File: src/rtl/serial_rx_fifo.sv
// Serial flit receiver: head-bit framed, LSB-first deserialiser with optional even parity,
// feeding a DEPTH-entry first-word-fall-through FIFO.
module serial_rx_fifo #(
   parameter int WIDTH     = 16,
   parameter int DEPTH     = 4,
   parameter bit PARITY_EN = 0,
   parameter int routerid  = -1,
   parameter     port      = "unknown"
) (
   input  logic                       clk,
   input  logic                       reset,
   input  logic                       serial_in,
   input  logic                       item_read,
   output logic                       valid,
   output logic [WIDTH-1:0]           parallel_out,
   output logic                       channel_busy,
   output logic [$clog2(DEPTH+1)-1:0] count,
   output logic                       parity_err,
   output logic [7:0]                 err_count
);
   localparam int CW = $clog2(WIDTH);
   localparam int PW = $clog2(DEPTH);
   localparam int NW = $clog2(DEPTH+1);
   localparam logic [CW-1:0] LAST = CW'(WIDTH-1);

   typedef enum logic [1:0] {IDLE, RECV, PAR} state_t;

   state_t           state;
   logic [CW-1:0]    bit_cnt;
   logic [WIDTH-1:0] shift_reg;
   logic [WIDTH-1:0] mem [DEPTH];
   logic [PW-1:0]    wr_ptr, rd_ptr;
   logic             push, pop, full, last_bit, par_ok;
   logic [WIDTH-1:0] push_data;

   always_comb begin
      last_bit = (state == RECV) && (bit_cnt == LAST);
      par_ok   = ~(^{shift_reg, serial_in});
      // Without parity the flit is pushed on the same edge its last bit is sampled.
      if (PARITY_EN) begin
         push_data = shift_reg;
         push      = (state == PAR) && par_ok;
      end else begin
         push_data = {serial_in, shift_reg[WIDTH-2:0]};
         push      = last_bit;
      end
   end

   assign full         = (count == NW'(DEPTH));
   assign valid        = (count != '0);
   assign pop          = item_read & valid;
   assign channel_busy = (state != IDLE) | full;
   assign parallel_out = valid ? mem[rd_ptr] : '0;

   always_ff @(posedge clk) begin
      if (reset) begin
         state      <= IDLE;
         bit_cnt    <= '0;
         shift_reg  <= '0;
         wr_ptr     <= '0;
         rd_ptr     <= '0;
         count      <= '0;
         parity_err <= 1'b0;
         err_count  <= '0;
      end else begin
         parity_err <= 1'b0;
         case (state)
            IDLE: if (serial_in && !full) begin
               state   <= RECV;
               bit_cnt <= '0;
            end
            RECV: begin
               shift_reg[bit_cnt] <= serial_in;
               bit_cnt            <= bit_cnt + 1'b1;
               if (bit_cnt == LAST) state <= PARITY_EN ? PAR : IDLE;
            end
            PAR: begin
               state <= IDLE;
               if (!par_ok) begin
                  parity_err <= 1'b1;
                  if (err_count != 8'hFF) err_count <= err_count + 8'd1;
               end
            end
            default: state <= IDLE;
         endcase

         if (push) begin
            mem[wr_ptr] <= push_data;
            wr_ptr      <= wr_ptr + 1'b1;
         end
         if (pop) rd_ptr <= rd_ptr + 1'b1;
         // A push onto an empty FIFO never coincides with a pop, since pop needs valid.
         case ({push, pop})
            2'b10:   count <= count + 1'b1;
            2'b01:   count <= count - 1'b1;
            default: ;
         endcase
      end
   end

`ifndef SYNTHESIS
   always_ff @(posedge clk) begin
      if (!reset && push && routerid > -1)
         $display("router %0d port %s push %h", routerid, port, push_data);
   end
`endif

endmodule

File: config.mk
export PLATFORM = ihp-sg13g2
export DESIGN_NAME = serial_rx_fifo
export DESIGN_NICKNAME = d
export VERILOG_FILES = /design/src/rtl/serial_rx_fifo.sv
export SDC_FILE = /design/constraint.sdc
export NUM_CORES = 1
export LEC_CHECK = 0
export BUFFER_PORTS_ARGS = -buffer_cell sg13g2_buf_4
export CORE_MARGIN = 20
export CORE_UTILIZATION = 44
export CTS_BUF_LIST = sg13g2_buf_8 sg13g2_buf_16
export CTS_CLUSTER_DIAMETER = 200
export CTS_CLUSTER_SIZE = 4
export DETAILED_ROUTE_END_ITERATION = 7
export GPL_ROUTABILITY_DRIVEN = 1
export SKIP_LAST_GASP = 1
export SLEW_MARGIN = 10
export SYNTH_ARGS = -nofsm -noshare
export SYNTH_HDL_FRONTEND = slang
export SYNTH_SLANG_ARGS = --single-unit
File: constraint.sdc
create_clock -name clk -period 1.98 [get_ports clk]
set_clock_uncertainty 0.15 [all_clocks]
set_input_delay 0.198 -clock clk [delete_from_list [all_inputs] [get_ports clk]]
set_output_delay 0.198 -clock clk [all_outputs]
set_load 0.05 [all_outputs]
==> summary.md, run 1 <==
| Metric | Value |
|---|---|
| Placer congestion estimate | 0.490 |
| Clk Latency, worst-skew pair | 0.29 ns |
| Worst hold start | reset |
| Max VDD drop | 3610 µV |
| Number of setup violations in the final report | 0 |
| Crit path kind | register to output pin |
| CTS sink count | 93 |
| Fin nets | 492 |
| Cell Area, Synth | 8070 µm² |
| Share of layout cells above drive strength 1 | 9.61% |
| Flops & latches, synth | 93 |
| Core area | 17,800 µm² |
| Pre-CTS setup slack | 0.313 ns |
| Max Buffers Root-to-Sink | 2 |
| Status | complete, but fails checks |
| GRT Metal4 Usage | 0% |
| Die W | 175 µm |
| Tightest Pin Transition | 0.354 ns |
| Number of DRC markers in iteration 0 | 80 |
| Total negative slack | 0 ns |
| Rows | 35 |
| Max reg flops | 64 |
| DRC | 0 |
| Failing checks | max-fanout violations |
| Setup Buffers After CTS | 0 |
| Metal2 Usage GRT | 12.8% |
| Fin area | 9800 µm² |
| Post-synthesis cell type count | 32 |
| Hold Crit Class | input port to register |
| ANT nets after route | 0 |
| Die area | 30,800 µm² |
| Vias in the first global route | 2,992 |
| Largest net degree at the start of global routing | 17 |
| Io pins | 34 |
| All-Layer GR Usage | 5.62% |
| Crit path capture type | output pin |
| Mapped Avg Cell Area | 23.3 µm² |
| CP startpoint kind | register |
| Max-cap viol count | 0 |
| Max-slew headroom | 85.9% |
| Slew Limit Fails | 0 |
| Data arrival, critical path | 1.36 ns |
| Fin crit period | 1.71 ns |
| CTS root buffer | buf_8 |
| Area after DPL | 9000 µm² |
| Required time at the endpoint of the critical path | 1.63 ns |
| Diode count | 0 |
| # port buffers | 24 |
| Die extent in y | 175 µm |
| Vias/cell | 5.46 |
| Tcrit/Tclk final | 86.2% |
| Post-DP HPWL | 9.37 mm |
| Starting Density | 45.2% |
| Worst-path maximum fanout | 6 |
| First-pass GRT wire length | 19.4 mm |
| CTS tree | built |
| Number of H-tree levels | 4 |
| RSZ-0062 raised after global routing | false |
| Grt ovf | 0 |
| Final Hold Viols | 0 |
| Register area share after synthesis | 56.5% |
| Clk pin slew, worst setup/hold paths | 0.03 ns |
| RR Startpoint | bit_cnt[0]$_SDFFE_PP0P_ |
| Cells after Synth | 346 |
| Warnings, synthesis | 1 |
| Aggregate routed wire length | 12.1 mm |
| Final core utilization | 54.9% |
| Routed WL per cell | 24.8 µm |
| Grt peak-use layer | Metal2 |
| Worst setup margin | 0.274 ns |
| Initial antenna violation count | 0 |
| N_taps | 0 |
| GR Metal3 Demand/Resource | 9.91% |
| Max-fanout violation count | 1 |
| Drt first pass iters | 4 |
| Ys flop type | dfrbpq_1 |
| Leakage | 566 nW |
| Max Fclk | 0.586 GHz |
| Num CTS Buffers | 17 |
| Area grow syn2layout | 21.4% |
| Total number of vias | 2,672 |
| Power per cell area | 449 nW/µm² |
stage by stage:
step | power (W) | std cells | hold slack [ns]
floorplan | 0.00265 | 446 | 0.149
global placement | 0.00266 | 467 | 0.158
detailed placement | 0.00266 | 467 | 0.159
CTS | 0.00442 | 489 | 0.0522
global route | 0.00450 | 489 | 0.0494
finish | 0.00439 | 489 | 0.0632
layout by cell type (no fill, tap or decap), types with 2 or more instances in the layout:
cell type,instances
dfrbpq_1,93
tiehi,93
mux2_1,71
buf_1,29
buf_4,24
and2_1,20
mux4_1,16
a21oi_1,16
buf_16,16
nor2_1,14
o21ai_1,13
nor2b_1,11
nand2_1,10
tielo,9
nor3_1,8
inv_1,7
nand2b_1,5
nand3_1,5
or2_1,3
nor4_2,3
nor4_1,3
xor2_1,3
nand3b_1,2
nand4_1,2
xnor2_1,2
dlygate4sd3_1,2
buf_2,2
report_power, final:
part | total, W | switching [W] | internal (W)
logic | 0.0000847 | 0.0000640 | 0.0000206
clock network | 0.00175 | 0.000536 | 0.00121
registers | 0.00256 | 0.00000583 | 0.00256
metal layers:
| layer | vias to the layer above | share of wire [%] | wire length [µm] |
|---|---|---|---|
| Metal3 | 15 | 49 | 5920 |
| Metal4 | 0 | 0.55 | 67 |
| Metal2 | 1161 | 51 | 6130 |
| Metal5 | - | 0 | 0 |
| Metal1 | 1496 | - | - |
area by class of cell:
cell class | instances | area [µm²]
fillers | 926 | 8050
inverters | 4 | 21.8
flip-flops and latches | 93 | 4560
clock buffers | 17 | 749
clock inverters | 3 | 16.3
multi-input cells | 213 | 3100
tie cells | 102 | 740
repair buffers | 57 | 610
kinds of logic after synthesis:
group | after synthesis | synth area share [%]
other cells | 2 | 0.180
flops | 93 | 56.5
buf+inv | 38 | 4.88
compound gates | 31 | 3.60
mux | 87 | 23.5
xor+xnor | 5 | 0.900
simple gates | 90 | 10.4
Yosys cell counts, types with 5 or more instances:
cell,number,area share (%)
nor2b_1,11,1.2
mux4_1,16,7.6
a21oi_1,16,1.8
nand3_1,5,0.56
o21ai_1,13,1.5
buf_8,6,1.8
dfrbpq_1,93,56
nand2b_1,5,0.56
nand2_1,10,0.90
nor3_1,8,0.90
and2_1,20,2.2
mux2_1,71,16
buf_1,22,2.0
nor2_1,14,1.3
critical path, cell delays in order (launching register included):
cell,delay [ns]
dfrbpq_1,0.26
buf_1,0.31
mux4_1,0.31
and2_1,0.09
buf_4,0.10
repair_timing:
action / 4_1_cts / 5_1_grt
hold buffers: 2 / 0
hold endpoints to repair: 2 / 0
resized for setup: 0 / 0
path summary, 6_finish.rpt:
kind	end	slack, ns	cells after the start
worst max-delay path	parallel_out[9]	0.27	4
worst max register to register	mem[1][15]$_DFFE_PP_	0.32	5
worst min-delay path	mem[3][7]$_DFFE_PP_	0.06	3
worst min register to register	mem[0][8]$_DFFE_PP_	0.16	1
No activity file was read; power rests on OpenSTA's default activity.
==> run 2, diff against run 1 <==
Settings changed: CORE_ASPECT_RATIO from default to 1.1.
==> run 2 against run 1 <==
Compared with the run above:
- the run still ends with max-fanout violations unresolved
- via count is 2.6% higher
- critical endpoint is now parallel_out[7]
- clock power hardly changed
- highest routed layer unchanged
- maximum frequency is 1.8% lower
==> summary.md, run 2 (synthesis gave the netlist of run 1 again) <==
| Metric | Value |
|---|---|
| Die W | 169 µm |
| Clk pin slew, worst setup/hold paths | 0.03 ns |
| Crit path capture type | output pin |
| Failing checks | max-fanout violations |
| Crit path kind | register to output pin |
| WL Metal2 | 6.57 mm |
| Metal4 WL | 185 µm |
| Max VDD drop | 6110 µV |
| CTS sink count | 93 |
| RSZ-0062 raised after global routing | false |
| Vias/cell | 5.60 |
| Leakage | 545 nW |
| Number of setup violations in the final report | 0 |
| DRC | 0 |
| Starting Density | 46.1% |
| Total negative slack | 0 ns |
| Initial antenna violation count | 0 |
| WL Metal3 | 5.60 mm |
| # port buffers | 24 |
| Required time at the endpoint of the critical path | 1.63 ns |
| Share of layout cells above drive strength 1 | 9.59% |
| Area grow syn2layout | 21.7% |
| Max Buffers Root-to-Sink | 2 |
| Io pins | 34 |
| Tot Pwr | 0.00442 W |
| Register area | 4560 µm² |
| Max-slew headroom | 85.3% |
| Clk Latency, worst-skew pair | 0.30 ns |
| Number of DRC markers in iteration 0 | 113 |
| Multi-input logic area | 3100 µm² |
| First-pass GRT wire length | 19.6 mm |
| Non-filler cells, final | 490 |
| Max-cap viol count | 0 |
| Slew Limit Fails | 0 |
| Num CTS Buffers | 17 |
| Data arrival, critical path | 1.39 ns |
| Max-fanout violation count | 1 |
| Vias in the first global route | 2,945 |
| Final core utilization | 56.1% |
| Rows | 36 |
| RR Startpoint | bit_cnt[0]$_SDFFE_PP0P_ |
| Fin nets | 493 |
| CTS tree | built |
| Total number of vias | 2,742 |
| Die extent in y | 182 µm |
| Tcrit/Tclk final | 87.8% |
| Most frequent cells in the layout | dfrbpq_1 (93), tiehi (93), mux2_1 (71) |
| Hold Crit Class | input port to register |
| Max Fclk | 0.575 GHz |
| Filler Cell Count | 892 |
| All-Layer GR Usage | 5.79% |
| Routed WL per cell | 25.2 µm |
| Number of H-tree levels | 4 |
| Die area | 30,800 µm² |
| ANT nets after route | 0 |
| Drt first pass iters | 4 |
| Placer congestion estimate | 0.502 |
| Diode count | 0 |
| Core area | 17,500 µm² |
| Worst-path maximum fanout | 8 |
| Setup Buffers After CTS | 0 |
| CP startpoint kind | register |
| Tightest Pin Transition | 0.368 ns |
| Cell count after placement | 468 |
| Max reg flops | 64 |
| Post_cts resized | 0 |
| Grt ovf | 0 |
| Worst hold start | item_read |
| Largest net degree at the start of global routing | 17 |
| CTS root buffer | buf_8 |
| Aggregate routed wire length | 12.4 mm |
| Hold_buf cts | 2 |
| Final Hold Viols | 0 |
| Fin crit period | 1.74 ns |
| N_taps | 0 |
| Post-DP HPWL | 9.32 mm |
| Status | complete, but fails checks |
| Power per cell area | 451 nW/µm² |
## run 2: metal layers
metal	track usage [%]	share of wire [%]	up-vias
Metal1	-	-	1496
Metal2	14.2	53	1227
Metal3	9.37	45	19
Metal4	0.161	1.5	0
Metal5	0	0	-
## run 2: path summary, 6_finish.rpt
kind / endpoint / slack, ns / cells past startpoint
max: parallel_out[7] / 0.24 / 5
min: count[2]$_SDFFE_PP0P_ / 0.12 / 5
max reg2reg: mem[3][2]$_DFFE_PP_ / 0.33 / 5
min reg2reg: mem[0][4]$_DFFE_PP_ / 0.17 / 1
## run 2: report_power, final
part / switching, W / internal, W
combinational: 0.0000645 / 0.0000203
sequential: 0.00000552 / 0.00255
clock: 0.000566 / 0.00121
total: 0.000636 / 0.00379
## run 2: final cells by class
type / instances / area share (%)
Sequential cell: 93 / 46.4
Timing Repair Buffer: 58 / 6.40
Clock inverter: 3 / 0.166
Multi-Input combinational cell: 213 / 31.6
Clock buffer: 17 / 7.64
Tie cell: 102 / 7.54
Inverter: 4 / 0.222
## run 2: per-stage QoR
step	instance area (µm²)	hold WS, ns	setup slack (ns)
after floorplan	8790	0.149	0.323
after global placement	9020	0.159	0.378
after detailed placement	9020	0.159	0.309
after CTS	9810	0.107	0.199
after global routing	9810	0.120	0.145
final	9810	0.119	0.242
## run 2: worst max-delay path: stages, from the launching register on
cell and delay [ns]:
dfrbpq_1 0.24, buf_4 0.21, buf_4 0.19, mux4_1 0.26, and2_1 0.09, buf_4 0.10
==> run 3, diff against run 2 <==
Settings changed: BUFFER_PORTS_ARGS -buffer_cell sg13g2_buf_4 to default, DONT_BUFFER_PORTS from default to 1.
==> run 3 against run 2 <==
Compared with the run above:
- the run still ends with max-fanout violations unresolved
- critical path type unchanged
- clock power barely moved
- critical path depth fell by 2
- sequential cell count did not move
- largest cell class unchanged
- hold slack got worse by 0.095 ns
- first-iteration DRC count fell by 7.1%
==> summary.md, run 3 (synthesis gave the netlist of run 1 again) <==
| Metric | Value |
|---|---|
| Num CTS Buffers | 17 |
| Io pins | 34 |
| Multi-input logic area | 3100 µm² |
| Status | complete, but fails checks |
| Fin nets | 472 |
| Hold Crit Endpoint | state[0]$_SDFFE_PP0P_ |
| # port buffers | 0 |
| Register area | 4560 µm² |
| Die area | 30,800 µm² |
| ANT nets after route | 0 |
| Die extent in y | 182 µm |
| Hold Slack | 0.0246 ns |
| Crit path capture type | output pin |
| Diode count | 0 |
| Initial antenna violation count | 0 |
| Number of H-tree levels | 4 |
| Area after DPL | 8630 µm² |
| N_taps | 0 |
| Final Hold Viols | 0 |
| Clk pin slew, worst setup/hold paths | 0.03 ns |
| Worst-path maximum fanout | 8 |
| Die W | 169 µm |
| Leakage | 556 nW |
| Tot Pwr | 0.00441 W |
| CTS tree | built |
| Filler Cell Count | 916 |
| Clk Latency, worst-skew pair | 0.29 ns |
| Core area | 17,500 µm² |
| Rows | 36 |
| RR Startpoint | bit_cnt[0]$_SDFFE_PP0P_ |
| Vias in the first global route | 2,779 |
| Slowest cell delay on critical path | 0.44 ns |
| CP startpoint kind | register |
| Vias/cell | 5.68 |
| Hold Crit Class | input port to register |
| Max Fclk | 0.560 GHz |
| Max-cap viol count | 0 |
| Failing checks | max-fanout violations |
| Slowest CP cell | dfrbpq_1 |
| Aggregate routed wire length | 12.5 mm |
| All-Layer GR Usage | 5.64% |
| RSZ-0062 raised after global routing | false |
| Area grow syn2layout | 17.9% |
| CTS root buffer | buf_8 |
| Slew Limit Fails | 0 |
| Max Buffers Root-to-Sink | 2 |
| Max VDD drop | 2470 µV |
| Total negative slack | 0 ns |
| Fin area | 9510 µm² |
| Post-DP HPWL | 9.06 mm |
| DRC | 0 |
| CTS sink count | 93 |
| Critical R2R Capture | mem[2][0]$_DFFE_PP_ |
| Routed WL per cell | 26.6 µm |
| Max-fanout violation count | 1 |
| Placer congestion estimate | 0.503 |
| Final core utilization | 54.3% |
| Fin crit period | 1.79 ns |
| Most frequent cells in the layout | dfrbpq_1 (93), tiehi (93), mux2_1 (71) |
| Power per cell area | 463 nW/µm² |
| Hold path cells | 3 |
| Crit path kind | register to output pin |
| Drt first pass iters | 4 |
| Max-slew headroom | 83.7% |
| Largest net degree at the start of global routing | 30 |
| Data arrival, critical path | 1.44 ns |
| Tightest Pin Transition | 0.409 ns |
| Max reg flops | 64 |
| First-pass GRT wire length | 19.2 mm |
| Starting Density | 46.1% |
| CP cell instances | buf_1 > mux4_1 > and2_1 |
| Share of layout cells above drive strength 1 | 5.33% |
| Tcrit/Tclk final | 90.2% |
| Reg2reg setup slack | 0.29 ns |
| Grt ovf | 0 |
| Total number of vias | 2,662 |
| R2R depth | 5 |
| Number of setup violations in the final report | 0 |
| Required time at the endpoint of the critical path | 1.63 ns |
| Number of DRC markers in iteration 0 | 105 |
| Setup Buffers After CTS | 0 |
| Worst hold start | serial_in |
==> run 3: what timing repair did <==
action | in CTS | in global routing
gates resized for setup | 0 | 0
endpoints found under the hold margin | 37 | 0
hold buffers | 4 | 0
==> run 3: layer usage <==
layer   wire, µm  vias to the layer above  global-route usage, %
Metal1         -                     1447                      -
Metal2      6540                     1187                   13.6
Metal3      5810                       26                   9.40
Metal4       115                        2                      0
Metal5         7                        -                      0
==> run 3: worst max-delay path by stage <==
stage                            start                   end  slack, ns  cells past startpoint
2_1_floorplan    count[1]$_SDFFE_PP0P_      parallel_out[10]       0.32                      5
3_3_place_gp   bit_cnt[0]$_SDFFE_PP0P_  mem[2][10]$_DFFE_PP_       0.37                      5
3_5_place_dp   bit_cnt[0]$_SDFFE_PP0P_   mem[2][4]$_DFFE_PP_       0.28                      5
4_1_cts          count[1]$_SDFFE_PP0P_      parallel_out[14]       0.16                      3
5_1_grt          count[1]$_SDFFE_PP0P_      parallel_out[14]       0.09                      3
6_report                      register       parallel_out[6]       0.19                      3
==> run 3: power breakdown <==
part	total [W]	internal, W	switching (W)
registers	0.00256	0.00255	0.00000590
logic	0.0000798	0.0000175	0.0000622
clock network	0.00177	0.00121	0.000554
==> run 3: layout make-up <==
class	count	share of cell area, %
clock buffers	17	7.88
clock inverters	3	0.172
inverters	4	0.229
multi-input cells	213	32.6
flip-flops and latches	93	47.9
tie cells	102	7.78
repair buffers	37	3.43
==> run 3: per-stage QoR <==
| stage | cells | worst slack (ns) |
|---|---|---|
| after floorplan | 446 | 0.323 |
| after global placement | 438 | 0.370 |
| after detailed placement | 438 | 0.285 |
| after CTS | 462 | 0.158 |
| after global routing | 469 | 0.0949 |
| final | 469 | 0.194 |
==> run 3: critical path, delay by kind of cell (launching register included) <==
kind,cells,cell delay (ns)
flip-flops,1,0.44
multiplexers,1,0.27
buffers and inverters,1,0.24
AND/OR/NAND/NOR,1,0.20
